### config.mk
export PLATFORM = ihp-sg13g2
export DESIGN_NAME = sdram_req_arbiter
export DESIGN_NICKNAME = d
export VERILOG_FILES = /design/src/rtl/sdram_req_arbiter.sv
export SDC_FILE = /design/constraint.sdc
export NUM_CORES = 1
export LEC_CHECK = 0
export ABC_AREA = 1
export BUFFER_PORTS_ARGS = -buffer_cell sg13g2_buf_4
export CELL_PAD_IN_SITES_DETAIL_PLACEMENT = 0
export CELL_PAD_IN_SITES_GLOBAL_PLACEMENT = 2
export CORE_MARGIN = 25
export CORE_UTILIZATION = 33
export CTS_BUF_LIST = sg13g2_buf_4 sg13g2_buf_8 sg13g2_buf_16
export DETAILED_ROUTE_END_ITERATION = 10
export PLACE_DENSITY = 0.83
export SYNTH_ARGS = -nofsm -noshare
export SYNTH_HDL_FRONTEND = slang
export SYNTH_SLANG_ARGS = --single-unit
### constraint.sdc
create_clock -name sdram_clk -period 1.3 [get_ports sdram_clk]
set_clock_uncertainty 0.2 [all_clocks]
set_input_delay 0.13 -clock sdram_clk [delete_from_list [all_inputs] [get_ports sdram_clk]]
set_output_delay 0.13 -clock sdram_clk [all_outputs]
set_load 0.02 [all_outputs]
### src/rtl/sdram_req_arbiter.sv
// sdram_req_arbiter: grants the SDRAM command engine to refresh, read or write, one transaction at a time.
// Grant and cmd_valid rise one cycle after idle sampling; the command is held until cmd_ready. Define SDRAM_ARB_STAT_EN for per-type counters.

module sdram_req_arbiter #(
   parameter int ADDR_W       = 24,
   parameter int REF_INTERVAL = 1039,
   parameter int REF_MAX_PEND = 7
) (
   input  logic              sdram_clk,
   input  logic              rst_n,
   input  logic              init_done,
   input  logic              wr_req,
   input  logic [ADDR_W-1:0] wr_addr,
   output logic              wr_gnt,
   input  logic              rd_req,
   input  logic [ADDR_W-1:0] rd_addr,
   output logic              rd_gnt,
   output logic              cmd_valid,
   input  logic              cmd_ready,
   output logic [1:0]        cmd_type,
   output logic [ADDR_W-1:0] cmd_addr,
   input  logic              cmd_done,
   output logic              ref_overflow
`ifdef SDRAM_ARB_STAT_EN
   ,
   output logic [15:0]       stat_wr_cnt,
   output logic [15:0]       stat_rd_cnt,
   output logic [15:0]       stat_ref_cnt
`endif
);

   localparam logic [1:0] CMD_NOP     = 2'd0;
   localparam logic [1:0] CMD_WRITE   = 2'd1;
   localparam logic [1:0] CMD_READ    = 2'd2;
   localparam logic [1:0] CMD_REFRESH = 2'd3;

   localparam int TMR_W  = $clog2(REF_INTERVAL + 1);
   localparam int PEND_W = $clog2(REF_MAX_PEND + 1);
   localparam logic [TMR_W-1:0]  TMR_LAST = TMR_W'(REF_INTERVAL - 1);
   localparam logic [PEND_W-1:0] PEND_MAX = PEND_W'(REF_MAX_PEND);

   typedef enum logic [1:0] {S_INIT, S_IDLE, S_ISSUE, S_BUSY} state_t;

   state_t            state;
   logic [TMR_W-1:0]  ref_tmr;
   logic [PEND_W-1:0] ref_pend;
   logic              last_rd;
   logic              ref_wrap;
   logic              cmd_hs;
   logic              ref_taken;
   logic              pick_ref;
   logic              pick_rd;
   logic              pick_wr;

   assign ref_wrap  = (state != S_INIT) && (ref_tmr == TMR_LAST);
   assign cmd_hs    = (state == S_ISSUE) && cmd_valid && cmd_ready;
   assign ref_taken = cmd_hs && (cmd_type == CMD_REFRESH);

   // Refresh always wins; a read/write tie goes to whoever did not win last time.
   assign pick_ref = (ref_pend != '0);
   assign pick_rd  = !pick_ref && rd_req && (!wr_req || !last_rd);
   assign pick_wr  = !pick_ref && wr_req && !pick_rd;

   always_ff @(posedge sdram_clk or negedge rst_n) begin
      if (!rst_n) begin
         ref_tmr <= '0;
      end else if (state == S_INIT || ref_wrap) begin
         ref_tmr <= '0;
      end else begin
         ref_tmr <= ref_tmr + TMR_W'(1);
      end
   end

   // A wrap that coincides with a refresh handshake leaves the pending count as is.
   always_ff @(posedge sdram_clk or negedge rst_n) begin
      if (!rst_n) begin
         ref_pend     <= '0;
         ref_overflow <= 1'b0;
      end else begin
         case ({ref_wrap, ref_taken})
            2'b10: begin
               if (ref_pend == PEND_MAX) begin
                  ref_overflow <= 1'b1;
               end else begin
                  ref_pend <= ref_pend + PEND_W'(1);
               end
            end
            2'b01:   ref_pend <= ref_pend - PEND_W'(1);
            default: ref_pend <= ref_pend;
         endcase
      end
   end

   always_ff @(posedge sdram_clk or negedge rst_n) begin
      if (!rst_n) begin
         state     <= S_INIT;
         wr_gnt    <= 1'b0;
         rd_gnt    <= 1'b0;
         cmd_valid <= 1'b0;
         cmd_type  <= CMD_NOP;
         cmd_addr  <= '0;
         last_rd   <= 1'b1;
      end else begin
         case (state)
            S_INIT: begin
               if (init_done) begin
                  state <= S_IDLE;
               end
            end
            S_IDLE: begin
               if (pick_ref) begin
                  cmd_valid <= 1'b1;
                  cmd_type  <= CMD_REFRESH;
                  cmd_addr  <= '0;
                  state     <= S_ISSUE;
               end else if (pick_rd) begin
                  rd_gnt    <= 1'b1;
                  cmd_valid <= 1'b1;
                  cmd_type  <= CMD_READ;
                  cmd_addr  <= rd_addr;
                  state     <= S_ISSUE;
               end else if (pick_wr) begin
                  wr_gnt    <= 1'b1;
                  cmd_valid <= 1'b1;
                  cmd_type  <= CMD_WRITE;
                  cmd_addr  <= wr_addr;
                  state     <= S_ISSUE;
               end
            end
            S_ISSUE: begin
               if (cmd_ready) begin
                  cmd_valid <= 1'b0;
                  state     <= S_BUSY;
               end
            end
            S_BUSY: begin
               if (cmd_done) begin
                  if (cmd_type == CMD_WRITE) begin
                     last_rd <= 1'b0;
                  end else if (cmd_type == CMD_READ) begin
                     last_rd <= 1'b1;
                  end
                  wr_gnt   <= 1'b0;
                  rd_gnt   <= 1'b0;
                  cmd_type <= CMD_NOP;
                  cmd_addr <= '0;
                  state    <= S_IDLE;
               end
            end
            default: state <= S_INIT;
         endcase
      end
   end

`ifdef SDRAM_ARB_STAT_EN
   always_ff @(posedge sdram_clk or negedge rst_n) begin
      if (!rst_n) begin
         stat_wr_cnt  <= '0;
         stat_rd_cnt  <= '0;
         stat_ref_cnt <= '0;
      end else if (cmd_hs) begin
         case (cmd_type)
            CMD_WRITE:   stat_wr_cnt  <= stat_wr_cnt + 16'd1;
            CMD_READ:    stat_rd_cnt  <= stat_rd_cnt + 16'd1;
            CMD_REFRESH: stat_ref_cnt <= stat_ref_cnt + 16'd1;
            default:     stat_wr_cnt  <= stat_wr_cnt;
         endcase
      end
   end
`endif

endmodule

==> results.yml, run 1 <==
run_status:
  status: "complete, no violations"
setup_path:
  r2r_cells: 8
  cp.arrival_ns: 1.16
  path_class: "input port to register"
  endpoint_kind: "register"
  crit_fanout: 6
  cp-start-kind: "input port"
  crit_required_ns: 1.20
global_routing:
  grt_pass1_wl_um: 17900
  grt_max_degree: 9
  grtUsageTotal_pct: 5.627
  grt-ovfl-total: 0
  antenna_found_initial: 0
  grt_pass1_vias: 2747
power:
  peakVddDrop_mv: 7.429
  internal_power_mw: 4.183
  clkPwrFrac_pct: 9.7
  seqPwrFrac_pct: 51.5
  switching_share_pct: 28.49
  powerDensity_nw_per_um2: 798.2
  power_frac_comb_pct: 38.8
  power_leakage_nw: 474.0
  power.switching_mw: 1.667
timing:
  maxSlewViolCount: 0
  max_slew.worst_pin.slew_ns: 0.2115
  grt_setup_unrepaired: "true"
  drv_fanout: 0
  relSlewSlack_pct: 91.56
  fmax_mhz: 793.7
  hold_viol_final: 0
  timing.hold.ws_ns: 0.06772
  setup_viol: 0
  period_minus_slack_ns: 1.260
  fin_crit_sh_pct: 96.92
drt:
  drtIter0Drc: 127
  finalWirelength_um: 11680
  first_pass_iters: 4
  route.detailed.drc: 0
  viasPerCell: 5.195
  ant_nets: 0
  wl_per_cell_um: 23.69
  wl_metal3_um: 4549
  wl_metal4_um: 540
  wl_metal2_um: 6591
  dr_total_vias: 2561
clocking:
  cts_tree: "built"
  cts_sinks: 47
  cts_buffers: 9
  clk_latency_ns: 0.23
  clockBufferDepth: 2
  h-tree-depth: 3
  root_buffer: "buf_4"
  cts.clk_slew.worst_paths_ns: 0.04
die:
  die_y_um: 169.0
  chipWidth_um: 169.0
  taps: 0
  ioPinCount: 85
  core_um2: 13890
  fp-row-count: 31
  die-area_um2: 28570
  start_util_pct: 33.66
yosys:
  ys_types: 25
  yosys_register_bits: 47
  synthesis.instances: 307
  ys_warn_count: 1
  ys_seq_area_share_pct: 49.24
  ys.flop_type: "dfrbpq_1"
  syn-cell-area_um2: 4676
  postSynthAreaPerCell_um2: 15.23
  synth_nets: 362
final_layout:
  area_delta_synth_final_pct: 56.77
  drive_gt1_share_pct: 36.51
  final_nets: 549
  layout_common_cells: "buf_4 (101), dlygate4sd3_1 (53), nor2_1 (46)"
  layout_commonest_cell: "buf_4"
  instances_no_fill: 493
  n_antenna_cell: 0
placement:
  io_buffer_count: 84
  place_congestion: 0.5176
  hpwl_um: 8903
  dp.cells: 420
min_path:
  worstHoldPathType: "input port to register"
  hold_path_depth: 6
job:
  drv_cap: 0
## registers in the layout, summed over array words and instances, names as in the netlist
signal and count:
state 2, cmd_valid 1, last_rd 1, ref_overflow 1, rd_gnt 1, cmd_addr 24
ref_pend 3, wr_gnt 1, ref_tmr 11, cmd_type 2
## cell usage after synthesis, drive strengths merged (2+ instances only)
cell | n | area, µm²
nand3b | 2 | 25.40
nor2b | 31 | 292.1
nand2b | 9 | 87.09
buf | 13 | 244.9
nor3 | 12 | 123.4
nand3 | 9 | 81.65
nand4 | 2 | 21.77
o21ai | 31 | 281.2
a21oi | 27 | 244.9
nand2 | 27 | 210.5
dfrbpq | 47 | 2302
and2 | 2 | 18.14
nor2 | 70 | 587.9
inv | 23 | 127.0
## routing by layer
layer	up-vias	part of all wire [%]	global-route usage [%]
Metal1	1396	-	-
Metal2	1111	56	15.01
Metal3	54	39	7.838
Metal4	0	4.6	0.5687
Metal5	-	0	0
## layout make-up
class                           instances  area [µm²]
Multi-Input combinational cell        224        2087
Clock inverter                          1       5.443
Clock buffer                            9       130.6
Timing Repair Buffer                  189        2665
Inverter                               23       130.6
Fill cell                             789        6563
Sequential cell                        47        2312
## final timing paths
check,startpoint,endpoint,slack [ns]
max,cmd_done,cmd_type[0],0.04
min,rd_req,cmd_type[1],0.07
max reg2reg,ref_pend[1],cmd_addr[4],0.04
min reg2reg,ref_tmr[0],ref_tmr[0],0.08
max in group asynchronous,rst_n,cmd_addr[4],0.33
min in group asynchronous,rst_n,ref_tmr[8],0.29
## cell families after synthesis
family          synth area share, %
compound gates                11.53
xor+xnor                     0.3104
buf+inv                       7.955
flops                         49.24
simple gates                  30.97
## metrics by stage
step                      area (µm²)  worst slack [ns]  util (%)  total power, mW  setup TNS (ns)
after global placement          6084           0.04373     43.79            5.105               0
after floorplan                 4676            0.1227         -            4.299               0
after global routing            7330          -0.04141     52.76            6.229         -0.6166
after CTS                       7085         0.0001320     51.00            5.799               0
after detailed placement        6084          0.003028     43.79            5.123               0
final                           7330           0.04008     52.76            5.851               0
## critical path, stage by stage
cell and delay (ns):
dlygate4sd3_1 0.35, buf_4 0.09, inv_1 0.04, a21oi_1 0.07, and2_2 0.14, buf_4 0.11, buf_2 0.10, nand3_1 0.09
o21ai_1 0.05
## power by group through the flow
stage	Combinational [mW]	Sequential [mW]	Clock, mW
finish	2.27	3.01	0.567
global route	2.52	3.06	0.652
CTS	2.20	3.01	0.593
detailed placement	2.10	3.03	0
global placement	2.08	3.02	0
floorplan	1.11	3.19	0
## timing repair
item,CTS,global route
endpoints found under the hold margin,31,0
gates resized for setup,0,44
setup endpoints to repair,0,41
hold buffers,53,0
setup buffers,0,10
No activity file was read; power rests on OpenSTA's default activity.
==> run 2: changes to the inputs <==
--- a/config.mk
+++ b/config.mk
@@ -14,6 +14,7 @@
 export CTS_BUF_LIST = sg13g2_buf_4 sg13g2_buf_8 sg13g2_buf_16
 export DETAILED_ROUTE_END_ITERATION = 10
 export PLACE_DENSITY = 0.83
+export REMOVE_ABC_BUFFERS = 1
 export SYNTH_ARGS = -nofsm -noshare
 export SYNTH_HDL_FRONTEND = slang
 export SYNTH_SLANG_ARGS = --single-unit
==> results.yml, run 2 (synthesized netlist as in run 1, its figures left out) <==
setup_path:
  endpoint_kind: "register"
  cp_cell_sequence: "nor2_2 -> nand2_2 -> nor2_2 -> nand3_1 -> and2_2 -> buf_8 -> buf_8 -> nor2_2 -> a21oi_1"
  crit_fanout: 7
  max_stage_delay_ns: 0.20
  cp.arrival_ns: 1.17
  cp-start-kind: "register"
  timing.rr.end: "cmd_addr[2]"
  path_class: "register to register"
  crit_top_cell: "nor2_2"
  startpoint: "ref_pend[1]"
  cpMaxStageDelayCell: "dfrbpq_2"
  crit_required_ns: 1.22
  reg2reg_setup_slack_ns: 0.05
  critical-path-top-delay-family: "simple AND/OR/NAND/NOR gates"
  r2r-start: "ref_pend[1]"
  r2r_cells: 9
  critPathBufInv: 2
drt:
  route.detailed.drc: 0
  wl_per_cell_um: 23.65
  finalWirelength_um: 11570
  routed.top_layer: "Metal4"
  first_pass_iters: 4
  ant_nets: 0
  viasPerCell: 5.115
  wl_metal4_um: 120
  wl_metal2_um: 6412
  wl_metal3_um: 5033
  dr_total_vias: 2501
  drtIter0Drc: 140
timing:
  grt_setup_unrepaired: "true"
  fmax_mhz: 801.4
  hold_viol_final: 0
  relSlewSlack_pct: 92.21
  fin_crit_sh_pct: 95.99
  drv_fanout: 0
  max_slew.worst_pin.slew_ns: 0.1952
  maxSlewViolCount: 0
  timing.hold.ws_ns: 0.01385
  tns_ns: 0
  setup_viol: 0
  period_minus_slack_ns: 1.248
die:
  chipWidth_um: 169.0
  core_um2: 13890
  fp-row-count: 31
  die_y_um: 169.0
  start_util_pct: 33.66
  die-area_um2: 28570
  ioPinCount: 85
  taps: 0
clocking:
  clockBufferDepth: 2
  cts_buffers: 9
  cts_sinks: 47
  cts_tree: "built"
  clk_latency_ns: 0.23
  cts.clk_slew.worst_paths_ns: 0.05
  root_buffer: "buf_4"
  h-tree-depth: 3
final_layout:
  post-route-cell-area_um2: 7287
  final_nets: 545
  largest_reg_flops: 24
  layout_common_cells: "buf_4 (98), dlygate4sd3_1 (52), nor2_1 (44)"
  drive_gt1_share_pct: 34.15
  instances_no_fill: 489
  fillers: 816
  n_antenna_cell: 0
  top_register: "cmd_addr"
  layout_commonest_cell: "buf_4"
  area_delta_synth_final_pct: 55.84
  top_regs: "cmd_addr: 24 flops, ref_tmr: 11 flops, ref_pend: 3 flops"
global_routing:
  grt_max_degree: 9
  grtUsageTotal_pct: 5.595
  grt-ovfl-total: 0
  grt_pass1_wl_um: 17980
  grt_pass1_vias: 2739
  antenna_found_initial: 0
placement:
  hpwl_um: 8875
  place_area_um2: 6055
  place_congestion: 0.5350
  io_buffer_count: 84
  dp.cells: 421
power:
  power_mw: 5.976
  power_leakage_nw: 470.6
  peakVddDrop_mv: 13.70
  powerDensity_nw_per_um2: 820.2
min_path:
  worstHoldPathType: "input port to asynchronous set/reset pin"
run_status:
  status: "complete, no violations"
job:
  drv_cap: 0
==> run 2: cell count changes in the layout (fill, tap and decap cells not counted), sizes merged <==
cell and delta:
dlygate4sd3 -1, buf -3
==> run 2: how the worst max path moves through the flow <==
stage              endpoint  slack, ns  cells after the start
6_report        cmd_addr[2]       0.05                      9
5_1_grt         ref_pend[2]      -0.05                      8
4_1_cts         cmd_addr[9]      0.001                      8
3_5_place_dp    cmd_addr[9]      -0.02                     10
3_3_place_gp   cmd_addr[16]      0.004                     10
2_1_floorplan   cmd_type[0]      -0.58                      7
==> run 2: worst reg2reg max path: stages (launching register included) <==
cell and delay (ns):
dfrbpq_2 0.20, nor2_2 0.07, nand2_2 0.09, nor2_2 0.08, nand3_1 0.10, and2_2 0.13, buf_8 0.10, buf_8 0.08
nor2_2 0.05, a21oi_1 0.04
==> run 2: report_power, final <==
group / switching (mW) / total, mW / internal [mW]
Sequential: 0.270 / 3.02 / 2.75
Clock: 0.326 / 0.583 / 0.257
Combinational: 1.11 / 2.37 / 1.27
Total: 1.70 / 5.98 / 4.27
==> run 2: final cells by class <==
cell class	count	area (µm²)	area share [%]
Clock inverter	1	5.443	0.07470
Multi-Input combinational cell	224	2039	27.99
Clock buffer	9	130.6	1.793
Inverter	23	127.0	1.743
Timing Repair Buffer	185	2673	36.68
Sequential cell	47	2312	31.72
==> run 2: through the flow <==
stage	utilization (%)	worst slack (ns)
6_report	52.45	0.05216
5_1_grt	52.45	-0.04620
4_1_cts	50.69	0.0009523
3_5_place_dp	43.58	-0.01663
3_3_place_gp	43.58	0.003891
2_1_floorplan	-	-0.5818
==> run 2: per-layer routing <==
layer / vias up / track usage, %
Metal1: 1387 / -
Metal5: - / 0
Metal4: 0 / 0.1106
Metal2: 1094 / 14.28
Metal3: 20 / 8.642
==> run 2: repair_timing <==
| action | in CTS | in global routing |
|---|---|---|
| hold buffers | 52 | 0 |
| setup endpoints to repair | 1 | 40 |
| setup buffers | 0 | 6 |
| hold endpoints to repair | 27 | 0 |
| resized for setup | 1 | 34 |
| pin swaps | 0 | 8 |
==> run 3: changes to the inputs <==
--- a/config.mk
+++ b/config.mk
@@ -7,13 +7,14 @@
 export LEC_CHECK = 0
 export ABC_AREA = 1
 export BUFFER_PORTS_ARGS = -buffer_cell sg13g2_buf_4
-export CELL_PAD_IN_SITES_DETAIL_PLACEMENT = 0
-export CELL_PAD_IN_SITES_GLOBAL_PLACEMENT = 2
+export CELL_PAD_IN_SITES_DETAIL_PLACEMENT = 1
+export CELL_PAD_IN_SITES_GLOBAL_PLACEMENT = 1
+export CORE_ASPECT_RATIO = 0.5
 export CORE_MARGIN = 25
-export CORE_UTILIZATION = 33
+export CORE_UTILIZATION = 40
 export CTS_BUF_LIST = sg13g2_buf_4 sg13g2_buf_8 sg13g2_buf_16
 export DETAILED_ROUTE_END_ITERATION = 10
-export PLACE_DENSITY = 0.83
+export PLACE_DENSITY = 0.82
 export REMOVE_ABC_BUFFERS = 1
 export SYNTH_ARGS = -nofsm -noshare
 export SYNTH_HDL_FRONTEND = slang
==> results.yml, run 3 (synthesized netlist as in run 1, its figures left out) <==
drt:
  first_pass_iters: 4
  viasPerCell: 5.642
  wl_metal4_um: 320
  drtIter0Drc: 200
  finalWirelength_um: 13060
  wl_metal2_um: 8160
  route.detailed.drc: 0
  wl_per_cell_um: 28.69
  dr_total_vias: 2567
  ant_nets: 0
  wl_metal3_um: 4545
die:
  fp-row-count: 19
  chipWidth_um: 202.9
  die-area_um2: 25660
  ioPinCount: 85
  taps: 0
  die_y_um: 126.5
  start_util_pct: 42.79
  core_um2: 10930
clocking:
  cts.clk_slew.worst_paths_ns: 0.03
  h-tree-depth: 3
  clk_latency_ns: 0.17
  cts_buffers: 9
  cts_sinks: 47
  root_buffer: "buf_8"
  cts_tree: "built"
  clockBufferDepth: 2
setup_path:
  endpoint_kind: "register"
  crit_required_ns: 1.14
  cp-start-kind: "register"
  crit_fanout: 7
  cp.arrival_ns: 1.21
  path_class: "register to register"
run_status:
  status: "finished with violations"
  violations: "hold timing, setup timing"
final_layout:
  instances_no_fill: 455
  drive_gt1_share_pct: 36.70
  layout_common_cells: "buf_4 (89), nor2_1 (45), dfrbpq_1 (42)"
  post-route-cell-area_um2: 6824
  largest_reg_flops: 24
  top_register: "cmd_addr"
  layout_commonest_cell: "buf_4"
  post-route-util_pct: 62.44
  n_antenna_cell: 0
  top_regs: "cmd_addr: 24 flops, ref_tmr: 11 flops, ref_pend: 3 flops"
  fillers: 722
  area_delta_synth_final_pct: 45.94
  final_nets: 511
global_routing:
  grt_pass1_wl_um: 18730
  antenna_found_initial: 0
  grtUsageTotal_pct: 6.355
  grt_pass1_vias: 2700
  grt-ovfl-total: 0
  grt_max_degree: 9
timing:
  hold_viol_final: 2
  fin_crit_sh_pct: 105.9
  tns_ns: -1.348
  setup_viol: 28
  fmax_mhz: 726.2
  maxSlewViolCount: 0
  relSlewSlack_pct: 89.30
  period_minus_slack_ns: 1.377
  drv_fanout: 0
  grt_setup_unrepaired: "true"
  max_slew.worst_pin.slew_ns: 0.2683
  setup_slack_ns: -0.07703
  timing.hold.ws_ns: -0.006548
placement:
  hpwl_um: 9484
  place_area_um2: 6002
  io_buffer_count: 84
  dp.cells: 415
  pre_cts_ws_ns: -0.04217
  place_congestion: 0.5267
min_path:
  worstHoldPathType: "input port to register"
power:
  peakVddDrop_mv: 7.807
  power_leakage_nw: 266.3
  powerDensity_nw_per_um2: 938.0
  power_mw: 6.401
job:
  drv_cap: 0
[run 3: cell type report]
class	count	area, µm²	share of cell area, %
multi-input combinational	224	2058	30.15
inverter	23	127.0	1.861
clock inverter	1	5.443	0.07977
clock buffer	9	212.3	3.111
timing repair buffer	151	2110	30.92
sequential	47	2312	33.87
[run 3: critical path, stage by stage (launching register included)]
cell,delay [ns]
dfrbpq_1,0.23
inv_1,0.09
nor2_1,0.12
nand3_1,0.16
and2_2,0.15
buf_8,0.09
buf_8,0.08
o21ai_1,0.11
[run 3: worst paths after layout]
check,startpoint,to,slack [ns],depth (start not counted)
worst max-delay path,state[0],cmd_type[1],-0.08,7
worst min-delay path,rd_addr[7],cmd_addr[7],-0.007,3
max in group asynchronous,rst_n,wr_gnt,0.20,4
worst max register to register,state[0],cmd_type[1],-0.08,7
min in group asynchronous,rst_n,cmd_addr[12],0.33,2
worst min register to register,ref_overflow,ref_overflow,0.09,1
[run 3: metal layers]
metal,track usage (%),up-vias,share of wire [%]
Metal3,7.990,44,35
Metal4,0.2093,2,2.5
Metal2,18.61,1194,63
Metal1,-,1327,-
Metal5,0,-,0.21
[run 3: where the power goes]
group | internal [mW] | switching (mW)
Combinational | 1.24 | 1.22
Sequential | 2.76 | 0.294
Clock | 0.511 | 0.370
[run 3: timing repair]
item,in CTS,in global routing
hold buffers,18,0
setup buffers,2,11
pin swaps,1,12
cloned,0,0
endpoints found under the setup margin,15,43
endpoints found under the hold margin,19,0
gates resized for setup,7,31
